===== src/rtl/bfly4_2d_sched.sv =====
// 4x4 two-pass (row then column) radix-4 butterfly transform with one shared
// butterfly network, a 4x4 row buffer and valid/ready handshakes on both sides.
module bfly4_2d_sched #(
    parameter  int IN_W  = 19,
    localparam int OUT_W = IN_W + 2
) (
    input  logic                    clk,
    input  logic                    rst,
    input  logic                    in_valid,
    output logic                    in_ready,
    input  logic signed [IN_W-1:0]  in_0,
    input  logic signed [IN_W-1:0]  in_1,
    input  logic signed [IN_W-1:0]  in_2,
    input  logic signed [IN_W-1:0]  in_3,
    output logic                    out_valid,
    input  logic                    out_ready,
    output logic signed [OUT_W-1:0] out_0,
    output logic signed [OUT_W-1:0] out_1,
    output logic signed [OUT_W-1:0] out_2,
    output logic signed [OUT_W-1:0] out_3,
    output logic [1:0]              out_col,
    output logic                    out_last
);

    localparam int BW = IN_W + 1;

    typedef enum logic [1:0] {IDLE, LOAD, EMIT} state_t;

    state_t                r_state;
    state_t                w_state_nxt;
    logic [1:0]            r_row_cnt;
    logic [1:0]            r_col_cnt;
    logic signed [BW-1:0]  r_buf [4][4];

    logic                  w_accept;
    logic                  w_out_fire;
    logic signed [BW-1:0]  w_a [4];
    logic signed [OUT_W-1:0] w_o [4];

    function automatic logic signed [OUT_W-1:0] sx(input logic signed [BW-1:0] v);
        return {v[BW-1], v};
    endfunction

    // Shared network: fed by the incoming row while loading, by a buffered column in EMIT.
    always_comb begin
        for (int unsigned k = 0; k < 4; k++) begin
            w_a[k] = r_buf[k][r_col_cnt];
        end
        if (r_state != EMIT) begin
            w_a[0] = {in_0[IN_W-1], in_0};
            w_a[1] = {in_1[IN_W-1], in_1};
            w_a[2] = {in_2[IN_W-1], in_2};
            w_a[3] = {in_3[IN_W-1], in_3};
        end
        w_o[0] = sx(w_a[0]) + sx(w_a[3]);
        w_o[1] = sx(w_a[1]) + sx(w_a[2]);
        w_o[2] = sx(w_a[1]) - sx(w_a[2]);
        w_o[3] = sx(w_a[0]) - sx(w_a[3]);
    end

    always_comb begin
        w_state_nxt = r_state;
        in_ready    = 1'b1;
        out_valid   = 1'b0;
        out_last    = 1'b0;
        case (r_state)
            IDLE: begin
                if (in_valid) w_state_nxt = LOAD;
            end
            LOAD: begin
                if (in_valid && r_row_cnt == 2'd3) w_state_nxt = EMIT;
            end
            EMIT: begin
                in_ready  = 1'b0;
                out_valid = 1'b1;
                out_last  = (r_col_cnt == 2'd3);
                if (out_ready && r_col_cnt == 2'd3) w_state_nxt = IDLE;
            end
            default: w_state_nxt = IDLE;
        endcase
    end

    assign w_accept   = in_valid && in_ready;
    assign w_out_fire = out_valid && out_ready;

    always_ff @(posedge clk) begin
        if (rst) begin
            r_state   <= IDLE;
            r_row_cnt <= '0;
            r_col_cnt <= '0;
            for (int unsigned r = 0; r < 4; r++) begin
                for (int unsigned c = 0; c < 4; c++) begin
                    r_buf[r][c] <= '0;
                end
            end
        end else begin
            r_state <= w_state_nxt;
            if (w_accept) begin
                r_row_cnt <= r_row_cnt + 2'd1;
                // Row results always fit in BW bits, so dropping the top bit is lossless.
                for (int unsigned c = 0; c < 4; c++) begin
                    r_buf[r_row_cnt][c] <= w_o[c][BW-1:0];
                end
            end
            if (w_out_fire) begin
                r_col_cnt <= r_col_cnt + 2'd1;
            end
        end
    end

    assign out_col = r_col_cnt;
    assign out_0   = (r_state == EMIT) ? w_o[0] : '0;
    assign out_1   = (r_state == EMIT) ? w_o[1] : '0;
    assign out_2   = (r_state == EMIT) ? w_o[2] : '0;
    assign out_3   = (r_state == EMIT) ? w_o[3] : '0;

endmodule


===== config.mk =====
export PLATFORM = asap7
export DESIGN_NAME = bfly4_2d_sched
export DESIGN_NICKNAME = d
export VERILOG_FILES = /design/src/rtl/bfly4_2d_sched.sv
export SDC_FILE = /design/constraint.sdc
export NUM_CORES = 1
export LEC_CHECK = 0
export ABC_AREA = 1
export BUFFER_PORTS_ARGS = -buffer_cell BUFx4_ASAP7_75t_R
export CORE_MARGIN = 1.2
export CORE_UTILIZATION = 55
export CORNER = WC
export DETAILED_ROUTE_END_ITERATION = 12
export PLACE_DENSITY = 0.78
export SYNTH_ARGS = -nofsm -noshare
export SYNTH_HDL_FRONTEND = slang
export SYNTH_SLANG_ARGS = --single-unit

===== constraint.sdc =====
# times in ps, capacitances in fF
create_clock -name clk -period 710 [get_ports clk]
set_input_delay 35.5 -clock clk [delete_from_list [all_inputs] [get_ports clk]]
set_output_delay 35.5 -clock clk [all_outputs]
set_load 2 [all_outputs]

* After elaboration in Yosys (flattened, before gate mapping)
Memories as Yosys holds them, arrays and structs flattened.
Cells that the tools add are included.
Widths: inputs -> output; s select.
** Cells by class
- $lt $le $gt $ge :: 1
- Shift-type cells :: 0
- Add/subtract/negate cells :: 6
- Divide/modulo/power cells :: 0
- Multipliers :: 0
- Bitwise gates (word level) :: 1
- Multiplexer cells :: 32
- Reductions and logical operators :: 7
- Eq/ne operators :: 8
** Operators with widths (number)
- $bmux 20 s2 :: 4
- $mux 20 :: 8
- $mux 80 :: 2
- $mux 21 :: 4
- $reduce_or 80->1 :: 1
- $add 20x20->21 :: 2
- $sub 20x20->21 :: 2
- $mux 1 :: 9
- $mux 2 :: 4
- $ne 2x2->1 const B :: 4
- $eq 2x2->1 const B :: 3
- $pmux 2 s3 :: 1
- $add 2x1->2 const B :: 2
- $logic_and 1x1->1 :: 4
- $ge 3x3->1 const B :: 1
- $not 2->3 :: 1
- $reduce_and 3->1 :: 1
- $eq 2x1->1 const B :: 1
- $logic_not 2->1 :: 1
** Storage, ports and cells
- Word-level logic and storage cells :: 59
- Input bits :: 80
- Flip-flop bits (word level) :: 6
- Latch bits :: 0
- Bits in read-only memories :: 0
- Memories kept :: 1
- Bits in writable memories :: 320
** Memory list
- r_buf :: depth 4, bits a word 80, read ports 4, clocked after Yosys merged registers in 0, wr ports 4, line 33 : logic signed [BW-1:0] r_buf [4][4];

* Depth between registers and ports, before layout
Gate-level depths: netlist of the first run.
- Depth in word-level cells :: 8
- Mapped depth :: 18
- Depth with buffers taken out :: 16

* Worst setup path after synthesis of the first run
Ideal clock, no wire load.
- Kind :: register to output
- Start :: reg r_state[0]
- End :: out out_0[12]
- Buffers on the path :: 2
- Path slack :: -13.2 ps
- Arrival :: 687.7 ps
- Cell stages (with the launch flop) :: 18
- Cell sequence :: DFFHQNx1 -> INVx2 -> NOR2x2 -> BUFx6f -> BUFx3 -> NOR2x1 -> AOI21x1 -> NAND2x1 -> INVx1 -> FAx1 -> AOI21x1 -> NAND2x1 -> NAND2x1 -> NAND2x1 -> NAND2x1 -> AO21x1 -> XOR2x2 -> NOR2x1
** On the way
- Cells in the longest elaborated chain, start to end :: 4
- Elaborated cells between the ends (all ways) :: 5
- Classes of those cells :: add/sub (1); eq/ne (2); mux (2)
** RTL lines
- start: declaration :: line 29 : state_t r_state;
- start signal: assignment :: line 97 : r_state <= w_state_nxt;
- $ne 2x2->1 :: line 49 : if (r_state != EMIT) begin
- $mux 80 :: line 49
- $add 20x20->21 :: line 55 : w_o[0] = sx(w_a[0]) + sx(w_a[3]);
- $mux 21 (*) :: line 112 : assign out_0 = (r_state == EMIT) ? w_o[0] : '0;
- end: declaration :: line 17 : output logic signed [OUT_W-1:0] out_0,
Every way passes the cells marked *; elsewhere a longest branch is shown, timed or not.

* Worst setup path after layout of the first run
- Start :: reg r_col_cnt[0] (netlist: out_col[0])
- End :: out out_1[6]
** On the way
- Cells in the longest elaborated chain, start to end :: 7
- Elaborated cells between the ends (all ways) :: 10
- Classes of those cells :: add/sub (1); mux (8); bitwise (1)
** RTL lines
- start: declaration :: line 32 : logic [1:0] r_col_cnt;
- start signal: assignment :: line 106 : r_col_cnt <= r_col_cnt + 2'd1;
- $not 2->3 (implied by the code) (*) :: line 47 : w_a[k] = r_buf[k][r_col_cnt];
- $bmux 20 s2 :: line 47
- $mux 20 (implied by the code) (2 in a row) :: line 47
- $mux 80 (*) :: line 49
- $add 20x20->21 (*) :: line 56 : w_o[1] = sx(w_a[1]) + sx(w_a[2]);
- $mux 21 (*) :: line 113 : assign out_1 = (r_state == EMIT) ? w_o[1] : '0;
- end: declaration :: line 18 : output logic signed [OUT_W-1:0] out_1,
Every way passes the cells marked *; elsewhere a longest branch is shown, timed or not. The select of a mux whose other input is x is not followed.

==> impl_metrics.env, run 1 <==
export IMPL_run_status="finished, violations left"
export IMPL_failed_checks="setup timing"
export IMPL_route_vias_total=26300
export IMPL_fp_dieW_um=26.6
export IMPL_syn_to_final_growth_pct=22.6
export IMPL_synth_avg_cell_area_um2=0.119
export IMPL_clock_slew_at_reported_path_ffs_ps=26
export IMPL_total_of_flip_flops_plus_latches_after_synthesis=318
export IMPL_worst_path_max_fanout=8
export IMPL_detailedRoute_firstPassIterationCount=6
export IMPL_numCtsBuffers=17
export IMPL_final_core_util_pct=68.8
export IMPL_m3_wl_um=4650
export IMPL_pwr_density_cell_mw_per_mm2=3910
export IMPL_post_route_period_util_pct=124
export IMPL_power_leakage_nw=5510
export IMPL_top_layer="M5"
export IMPL_fill_cells=2762
export IMPL_cp_end_kind="output pin"
export IMPL_critical_path_startpoint="out_col[0]"
export IMPL_drtIter0Drc=433
export IMPL_wl_m2_um=2810
export IMPL_cts_root_buffer_cell="BUFx8"
export IMPL_synth_seq_area_share_pct=28.9
export IMPL_setup_total_negative_slack_ps=-13843
export IMPL_synth_cells_most_frequent="OAI21x1, INVx1, NOR2x1"
export IMPL_synth_nets=2776
export IMPL_drc=0
export IMPL_tightestPinTransition_ps=286
export IMPL_numClockSinks=318
export IMPL_die_h_um=26.6
export IMPL_rr_endpoint="r_buf[1][31]"
export IMPL_r2r_start="out_col[0]"
export IMPL_worstHoldStart="out_ready"
export IMPL_synth_largest_area_cell="DFFHQNx1"
export IMPL_yosys_most_used_dff="DFFHQNx1"
export IMPL_synthTopCellsByArea="DFFHQNx1, OAI21x1, NOR2x1, NAND2x1, OAI22x1"
export IMPL_rsz0062_at_grt="yes"
export IMPL_route_m4_wl_um=952
export IMPL_max_cap_violations=0
export IMPL_number_of_nets_in_the_layout=3352
export IMPL_finalHoldViolations=0
export IMPL_netlist_instances=2692
export IMPL_power_ir_vdd_worst_mv=1.89
export IMPL_post_synthesis_xor_xnor_area_fraction_pct=6.04
export IMPL_fp_dieArea_um2=706
export IMPL_synth_most_common_cell="OAI21x1"
export IMPL_maxClockFrequency_mhz=1140
export IMPL_worst_r2r_path_depth=17
export IMPL_dpl_instance_area_um2=369
export IMPL_drtAntennaViolNets=0
export IMPL_num_antenna_cells=0
export IMPL_pin_count=169
export IMPL_timing_reg2reg_setup_slack_ps=-44
export IMPL_gr_usage_all_layers_pct=14.3
export IMPL_total_power_after_layout_mw=1.54
export IMPL_clk_latency_ps=125
export IMPL_timing_hold_worst_endpoint="out_col[0]"
export IMPL_netlist_area_um2=321
export IMPL_core_um2=572
export IMPL_synth_compound_area_share_pct=33.3
export IMPL_yosys_area_share_simple_pct=22.4
export IMPL_post_synth_num_cell_types=33
export IMPL_main_combinational_cell_family_by_area_after_synthesis="compound AO/OA/AOI/OAI gates"
export IMPL_start_util_pct=56.2
export IMPL_clk_path_buf_depth=3
export IMPL_floorplan_rows=88
export IMPL_grt_max_degree=56
export IMPL_wire_per_inst_um=2.50
export IMPL_place_hpwl_um=6720
export IMPL_area_share_of_the_largest_cell_type_after_synthesis_pct=28.9
export IMPL_grt_pass1_vias=24000
export IMPL_gpl_final_weighted_congestion=0.623
export IMPL_wire_length_of_the_first_global_routing_pass_um=12900
export IMPL_buffer_ports_inserted=168
export IMPL_yosys_area_share_adder_pct=0.458
export IMPL_finalCriticalPeriod_ps=880
export IMPL_final_setup_skew_ps=13.5
export IMPL_finalSetupViolations=284
export IMPL_clock_tree_htree_level_count=1
export IMPL_overflow=0
export IMPL_path_class="reg2out"
export IMPL_relSlewSlack_pct=10.6
export IMPL_routed_wl_um=8650
export IMPL_layout_drive_gt1_share_pct=32.4
export IMPL_postLayoutSetupSlackWorst_ps=-170
export IMPL_synth_yosys_warnings=1
export IMPL_fin_area_um2=394
export IMPL_drv_slew=0
export IMPL_timing_critical_path_arrival_ps=844
export IMPL_crit_path_start_kind="flop"
export IMPL_critPathRequiredTime_ps=675
export IMPL_worst_hold_path_type="in2reg"
export IMPL_tritoncts="built"
export IMPL_via_per_inst=7.62
export IMPL_timing_hold_ws_ps=14.4
export IMPL_hold_path_depth=4
export IMPL_ys_async_sr_fraction_pct=0
[power breakdown]
part / leakage, nW / total, mW / internal, mW / switching [mW]
Combinational: 4550 / 0.763 / 0.339 / 0.420
Sequential: 824 / 0.493 / 0.474 / 0.0175
Clock: 135 / 0.282 / 0.142 / 0.140
[cell usage in the layout (no fill, tap or decap), types with 122 or more instances in the layout]
cell type	Yosys	layout
AOI21x1	133	133
NOR2x1	339	326
BUFx2	112	302
INVx1	379	359
NAND2x1	275	259
BUFx3	21	122
BUFx6f	7	160
DFFHQNx1	318	315
OAI21x1	381	381
AO21x1	149	147
[final cells by class]
class | instances | area [µm²] | share of cell area (%)
clock buffers | 25 | 6.09 | 1.55
clock inverters | 3 | 0.335 | 0.0851
inverters | 385 | 17.5 | 4.44
multi-input cells | 1842 | 202 | 51.4
flip-flops and latches | 318 | 92.8 | 23.6
well taps | 176 | 5.13 | 1.30
repair buffers | 704 | 69.6 | 17.7
[flip-flops by register name (all words and copies together), names as in the netlist]
name / cells
out_col: 2
r_buf: 312
r_row_cnt: 2
r_state: 2
[stage by stage]
step	cells	worst slack [ps]
6_report	3453	-170
3_5_place_dp	3333	-42.6
3_3_place_gp	3333	-31.8
5_1_grt	3453	-189
2_1_floorplan	2692	0.460
4_1_cts	3425	-156
[worst max path at each step]
stage / end / slack, ps / cells after the start
after floorplan: out_0[12] / 0.5 / 17
after CTS: out_0[12] / -156 / 17
final: out_1[6] / -170 / 17
after global placement: out_3[19] / -32 / 16
after detailed placement: out_1[18] / -43 / 17
after global routing: out_1[14] / -189 / 17
[routing by layer]
layer  GRT usage [%]  vias up
M5              2.41        0
M7                 0        -
M6                 0        0
M3              32.7     1771
M1                 -     9919
M4              2.49      190
M2              31.0    14400
[logic make-up after synthesis]
kind of cell               after synthesis
adders and majority gates                9
and+or+nand+nor                        798
AOI/OAI and AO/OA                      913
DFF                                    318
buffers and inverters                  533
xor gates and xnor gates               121
[worst max-delay path, cell delays in order (launching register included)]
cell and delay [ps]:
DFFHQNx3 117, BUFx6f 42, XOR2x2 72, BUFx3 38, AOI21x1 15, AOI21x1 37
NAND2x1 29, INVx2 23, FAx1 30, INVx1 34, OAI21x1 25, OAI21x1 37
AOI21x1 31, BUFx3 34, BUFx3 26, XOR2x2 61, AND2x2 39, BUFx6f 25
[repair_timing]
item | CTS | global route
pin swaps | 93 | 107
gates resized for setup | 236 | 207
hold endpoints to repair | 3 | 0
setup endpoints to repair | 272 | 324
hold buffers | 4 | 0
setup buffers | 67 | 59
cloned | 1 | 2
No activity file was read; power rests on OpenSTA's default activity.
==> inputs of run 2 (changes only) <==
Settings changed: ABC_AREA 1 to unset, PLACE_DENSITY 0.78 to 0.79.
==> impl_metrics.env, run 2 <==
export IMPL_clock_power_share_pct=27.7
export IMPL_maxClockFrequency_mhz=1040
export IMPL_numCtsBuffers=20
export IMPL_clk_path_buf_depth=3
export IMPL_buffer_ports_inserted=168
export IMPL_layout_cells_most_common="DFFHQNx1"
export IMPL_crit_path_start_kind="flop"
export IMPL_finalCriticalPeriod_ps=960
export IMPL_max_stage_delay_ps=131
export IMPL_failed_checks="setup timing"
export IMPL_crit_path_top_delay_cell="DFFHQNx3"
export IMPL_run_status="finished, violations left"
export IMPL_top_register="r_buf"
export IMPL_route_vias_total=24400
export IMPL_fp_dieArea_um2=642
export IMPL_postLayoutSetupSlackWorst_ps=-250
export IMPL_critical_path_depth=15
export IMPL_pin_count=169
export IMPL_area_share_of_the_largest_cell_type_after_synthesis_pct=32.0
export IMPL_synthTopCellsByArea="DFFHQNx1, OAI22x1, AND2x2, XNOR2x2, OA21x2"
export IMPL_post_synth_num_cell_types=44
export IMPL_clk_latency_ps=135
export IMPL_netlist_instances=2137
export IMPL_core_um2=519
export IMPL_setup_total_negative_slack_ps=-32276
export IMPL_cts_root_buffer_cell="BUFx8"
export IMPL_relSlewSlack_pct=14.0
export IMPL_synth_most_common_cell="DFFHQNx1"
export IMPL_ys_async_sr_fraction_pct=0
export IMPL_finalHoldViolations=0
export IMPL_hold_path_depth=4
export IMPL_wire_per_inst_um=2.92
export IMPL_clock_slew_at_reported_path_ffs_ps=25
export IMPL_path_class="reg2out"
export IMPL_worst_path_max_fanout=5
export IMPL_dpl_instance_area_um2=333
export IMPL_floorplan_rows=84
export IMPL_fin_area_um2=365
export IMPL_syn_to_final_growth_pct=25.9
export IMPL_fill_cells=2312
export IMPL_place_hpwl_um=6020
export IMPL_detailedRoute_firstPassIterationCount=4
export IMPL_internal_power_uw=830
export IMPL_worst_r2r_path_depth=16
export IMPL_grt_pass1_vias=21700
export IMPL_total_of_flip_flops_plus_latches_after_synthesis=318
export IMPL_netlist_area_um2=289
export IMPL_gr_usage_all_layers_pct=15.0
export IMPL_power_leakage_nw=5510
export IMPL_seq_power_share_pct=39.8
export IMPL_finalSetupViolations=318
export IMPL_via_per_inst=8.43
export IMPL_synth_yosys_warnings=1
export IMPL_power_share_switching_pct=30.5
export IMPL_gpl_final_weighted_congestion=0.607
export IMPL_start_util_pct=55.7
export IMPL_fp_dieW_um=25.3
export IMPL_yosys_most_used_dff="DFFHQNx1"
export IMPL_tightestPinTransition_ps=275
export IMPL_drc=0
export IMPL_final_setup_skew_ps=16.0
export IMPL_layout_drive_gt1_share_pct=51.7
export IMPL_worst_path_dominant_cell_family="compound AO/OA/AOI/OAI gates"
export IMPL_final_core_util_pct=70.2
export IMPL_pwr_density_cell_mw_per_mm2=3300
export IMPL_grt_max_degree=47
export IMPL_total_power_after_layout_mw=1.20
export IMPL_synth_seq_area_share_pct=32.0
export IMPL_wire_length_of_the_first_global_routing_pass_um=12200
export IMPL_post_route_period_util_pct=135
export IMPL_cp_end_kind="output pin"
export IMPL_number_of_nets_in_the_layout=2796
export IMPL_num_antenna_cells=0
export IMPL_tritoncts="built"
export IMPL_p_sw_uw=367
export IMPL_overflow=0
export IMPL_numClockSinks=318
export IMPL_crit_chain="XOR2x2, AND4x1, AO21x1, AOI211x1, FAx1, INVx1, MAJx2, MAJx2, AO21x1, AO21x2, AO221x1, BUFx2, XNOR2x2, AND2x4, BUFx6f"
export IMPL_synth_largest_area_cell="DFFHQNx1"
export IMPL_max_cap_violations=0
export IMPL_synth_cells_most_frequent="DFFHQNx1, AND2x2, OAI22x1"
export IMPL_clock_tree_htree_level_count=1
export IMPL_flip_flop_count_of_the_largest_register_all_copies_and_words_added=312
export IMPL_die_h_um=25.3
export IMPL_synth_nets=2221
export IMPL_power_combinational_fraction_pct=32.5
export IMPL_drtAntennaViolNets=0
export IMPL_drtIter0Drc=720
export IMPL_synth_avg_cell_area_um2=0.135
export IMPL_rsz0062_at_grt="yes"
export IMPL_power_ir_vdd_worst_mv=1.77
export IMPL_critPathRequiredTime_ps=675
export IMPL_combined_buffer_and_inverter_count_along_the_critical_path=3
export IMPL_drv_slew=0
export IMPL_timing_critical_path_arrival_ps=925
export IMPL_most_frequent_cells_in_the_layout="DFFHQNx1, BUFx2, OAI22x1, AND2x2, BUFx6f"
export IMPL_worst_hold_path_type="in2reg"
export IMPL_routed_wl_um=8460
## run 2: cell count changes after synthesis, moves of 71 or more
cell	before	now
XOR2x2	99	28
XNOR2x2	22	93
INVx1	379	91
NOR2x1	339	135
OAI21x1	381	98
OA21x2	27	124
NAND2x1	275	60
AND2x2	72	193
AO22x1	89	3
## run 2: path summary, 6_finish.rpt
| check | startpoint | end | slack, ps |
|---|---|---|---|
| max | out_col[0] | out_0[14] | -250 |
| min | in_valid | r_row_cnt[0] | 6 |
| max reg2reg | out_col[0] | r_buf[1][33] | -122 |
| min reg2reg | r_buf[1][77] | r_buf[1][77] | 75 |
## run 2: cell type report
cell class              instances  area (µm²)  share of cell area [%]
well taps                     168        4.90                    1.34
repair buffers                732        73.8                    20.2
flip-flops and latches        318        92.8                    25.5
inverters                      95        4.45                    1.22
multi-input cells            1544         180                    49.4
clock buffers                  30        7.39                    2.03
repair inverters                1       0.117                  0.0320
clock inverters                 6       0.962                   0.264
## run 2: routing by layer
| layer | vias to the layer above | GRT usage (%) | wire length [µm] |
|---|---|---|---|
| M1 | 8745 | - | - |
| M2 | 13300 | 33.7 | 2690 |
| M3 | 2118 | 32.2 | 4300 |
| M4 | 256 | 3.64 | 1200 |
| M5 | 2 | 2.82 | 261 |
| M6 | 0 | 0 | 5 |
| M7 | - | 0 | 0 |
## run 2: timing repair
| action | 4_1_cts | 5_1_grt |
|---|---|---|
| gates cloned | 7 | 6 |
| endpoints found under the hold margin | 3 | 0 |
| setup endpoints to repair | 306 | 321 |
| gates resized for setup | 313 | 167 |
| hold buffers | 4 | 0 |
| setup buffers | 51 | 79 |
| pin swaps | 101 | 125 |
## run 2: cell families after synthesis
| group | Yosys count | synth area share (%) |
|---|---|---|
| and+or+nand+nor | 559 | 17.1 |
| adders and majority gates | 63 | 2.96 |
| buffers and inverters | 275 | 6.63 |
| DFF | 318 | 32.0 |
| xor gates and xnor gates | 124 | 6.89 |
| AOI/OAI and AO/OA | 798 | 34.3 |
## run 2: worst register-to-register path, delay by kind of cell, from the launching register on
| family | cells | stage delay [ps] |
|---|---|---|
| simple gates | 3 | 122 |
| buf+inv | 6 | 209 |
| xor+xnor | 2 | 111 |
| compound gates | 5 | 228 |
| flops | 1 | 131 |
## run 2: per-stage QoR
stage | hold slack, ps | instances | setup slack, ps
after floorplan | 70.2 | 2137 | -55.7
after global placement | 74.1 | 2738 | -120
after detailed placement | 75.2 | 2738 | -127
after CTS | 3.84 | 2835 | -242
after global routing | 3.37 | 2894 | -268
final | 5.57 | 2894 | -250
## run 2: power groups by stage
stage | combinational [mW] | clock (mW) | sequential [mW]
after global routing | 0.401 | 0.341 | 0.480
after detailed placement | 0.341 | 0 | 0.492
final | 0.391 | 0.333 | 0.479
after CTS | 0.367 | 0.329 | 0.478
after global placement | 0.338 | 0 | 0.492
after floorplan | 0.237 | 0 | 0.490
==> inputs of run 3 (changes only) <==
Settings changed: BUFFER_PORTS_ARGS -buffer_cell BUFx4_ASAP7_75t_R to -buffer_cell BUFx2_ASAP7_75t_R, CORE_UTILIZATION 55 to 29, PLACE_DENSITY 0.79 to unset.
==> impl_metrics.env, run 3 (synthesis gave the netlist of run 2 again) <==
export IMPL_worst_r2r_path_depth=18
export IMPL_die_h_um=34.0
export IMPL_timing_critical_path_arrival_ps=921
export IMPL_global_route_hottest_layer="M2"
export IMPL_m2_demand_to_capacity_share_in_global_routing_pct=21.4
export IMPL_wire_per_inst_um=3.14
export IMPL_critical_path_startpoint="out_col[0]"
export IMPL_tritoncts="built"
export IMPL_final_setup_skew_ps=14.4
export IMPL_critPathRequiredTime_ps=675
export IMPL_p_sw_uw=369
export IMPL_critical_path_depth=14
export IMPL_finalHoldViolations=0
export IMPL_drv_slew=0
export IMPL_pin_count=169
export IMPL_crit_path_top_delay_cell="DFFHQNx3"
export IMPL_pwr_density_cell_mw_per_mm2=3400
export IMPL_run_status="finished, violations left"
export IMPL_max_stage_delay_ps=127
export IMPL_overflow=0
export IMPL_power_ir_vdd_worst_mv=1.46
export IMPL_num_antenna_cells=0
export IMPL_core_um2=988
export IMPL_power_combinational_fraction_pct=31.5
export IMPL_syn_to_final_growth_pct=20.6
export IMPL_grt_m3_usage_pct=19.2
export IMPL_crit_path_start_kind="flop"
export IMPL_buffer_ports_inserted=168
export IMPL_power_leakage_nw=4870
export IMPL_via_per_inst=8.09
export IMPL_max_cap_violations=0
export IMPL_post_route_period_util_pct=135
export IMPL_grt_m4_usage_pct=1.88
export IMPL_most_frequent_cells_in_the_layout="BUFx2, DFFHQNx1, OAI22x1, AND2x2, NOR2x1"
export IMPL_tightestPinTransition_ps=293
export IMPL_cts_root_buffer_cell="BUFx8"
export IMPL_drtIter0Drc=467
export IMPL_clock_power_share_pct=28.2
export IMPL_cp_end_kind="output pin"
export IMPL_timing_reg2reg_setup_slack_ps=-150
export IMPL_place_hpwl_um=6850
export IMPL_start_util_pct=29.3
export IMPL_gr_usage_all_layers_pct=9.09
export IMPL_relSlewSlack_pct=8.48
export IMPL_worst_hold_path_type="in2reg"
export IMPL_clk_latency_ps=134
export IMPL_drc=0
export IMPL_crit_chain="BUFx12f, BUFx12f, AND2x4, AO21x1, AO222x2, XNOR2x2, OA211x2, OR4x1, AOI21x1, NOR2x1, AO21x1, XNOR2x1, AND2x2, BUFx2"
export IMPL_grt_max_degree=49
export IMPL_postLayoutSetupSlackWorst_ps=-246
export IMPL_total_power_after_layout_mw=1.19
export IMPL_rr_endpoint="r_buf[3][50]"
export IMPL_finalSetupViolations=289
export IMPL_detailedRoute_firstPassIterationCount=4
export IMPL_worst_path_dominant_cell_family="compound AO/OA/AOI/OAI gates"
export IMPL_rsz0062_at_grt="yes"
export IMPL_clock_slew_at_reported_path_ffs_ps=24
export IMPL_r2r_start="out_col[0]"
export IMPL_wire_length_of_the_first_global_routing_pass_um=12900
export IMPL_fp_dieArea_mm2=0.00116
export IMPL_clk_path_buf_depth=3
export IMPL_endpoint="out_3[19]"
export IMPL_pre_cts_slack_ps=-109
export IMPL_numClockSinks=318
export IMPL_flip_flop_count_of_the_largest_register_all_copies_and_words_added=312
export IMPL_layout_drive_gt1_share_pct=49.2
export IMPL_routed_wl_um=9100
export IMPL_internal_power_uw=813
export IMPL_number_of_nets_in_the_layout=2680
export IMPL_combined_buffer_and_inverter_count_along_the_critical_path=3
export IMPL_worst_path_max_fanout=48
export IMPL_failed_checks="setup timing"
export IMPL_fp_dieW_um=34.0
export IMPL_top_register="r_buf"
export IMPL_floorplan_rows=116
export IMPL_layout_cells_most_common="BUFx2"
export IMPL_gpl_final_weighted_congestion=0.620
export IMPL_clock_tree_htree_level_count=1
export IMPL_power_share_switching_pct=31.1
export IMPL_finalCriticalPeriod_ps=956
export IMPL_numCtsBuffers=21
export IMPL_route_vias_total=23500
export IMPL_path_class="reg2out"
export IMPL_drtAntennaViolNets=0
export IMPL_seq_power_share_pct=40.3
export IMPL_grt_pass1_vias=20800
export IMPL_maxClockFrequency_mhz=1050
==> run 3: stage by stage <==
stage	area (µm²)	hold slack (ps)	util, %	setup TNS (ps)	std cells
after floorplan	290	70.2	-	-1129	2137
after global placement	331	74.2	33.6	-15805	2825
after detailed placement	331	74.8	33.6	-17164	2825
after CTS	344	3.16	34.9	-25811	2875
after global routing	349	6.44	35.4	-32345	2901
final	349	12.8	35.4	-27728	2901
==> run 3: power groups by stage <==
| stage | clock (mW) | sequential, mW | combinational [mW] |
|---|---|---|---|
| after floorplan | 0 | 0.490 | 0.237 |
| after global routing | 0.351 | 0.479 | 0.386 |
| after detailed placement | 0 | 0.492 | 0.349 |
| after CTS | 0.337 | 0.478 | 0.358 |
| final | 0.335 | 0.478 | 0.374 |
| after global placement | 0 | 0.492 | 0.348 |
==> run 3: worst min path at each step <==
stage	endpoint	startpoint	depth (start not counted)
global placement	r_buf[1][27]	r_buf[1][27]	1
CTS	r_buf[2][18]	rst	4
floorplan	r_row_cnt[0]	in_valid	2
detailed placement	r_buf[3][27]	r_buf[3][27]	1
global route	r_buf[3][40]	in_1[0]	5
finish	r_buf[0][20]	in_1[0]	5
==> run 3: timing repair <==
item                                   in CTS  in global routing
pin swaps                                  26                 40
endpoints found under the hold margin      21                  0
gates resized for setup                   107                 89
setup endpoints to repair                 285                331
hold buffers                                6                  0
setup buffers                               7                 27
==> run 3: area by class of cell <==
class | count | area (µm²)
Multi-Input combinational cell | 1544 | 179
Clock buffer | 26 | 7.14
Tap cell | 291 | 8.49
Clock inverter | 11 | 1.49
Sequential cell | 318 | 92.8
Inverter | 95 | 4.58
Fill cell | 4546 | 639
Timing Repair Buffer | 616 | 55.9
==> run 3: layer usage <==
metal	wire length (µm)	share of wire, %
M4	850	9.3
M2	3510	39
M3	4530	50
M5	218	2.4
M7	0	0
M6	0	0
==> run 3: worst reg2reg max path, stage delays in order (launching register included) <==
cell      delay, ps
DFFHQNx3        127
XOR2x2           71
AND4x1           54
AO21x1           35
AOI211x1         26
FAx1             42
INVx1            32
MAJx2            48
MAJx2            46
AO21x1           40
AO21x1           43
BUFx2            39
AOI21x1          22
BUFx2            32
XOR2x2           47
BUFx2            36
BUFx6f           28
BUFx3            30
OAI22x1          20
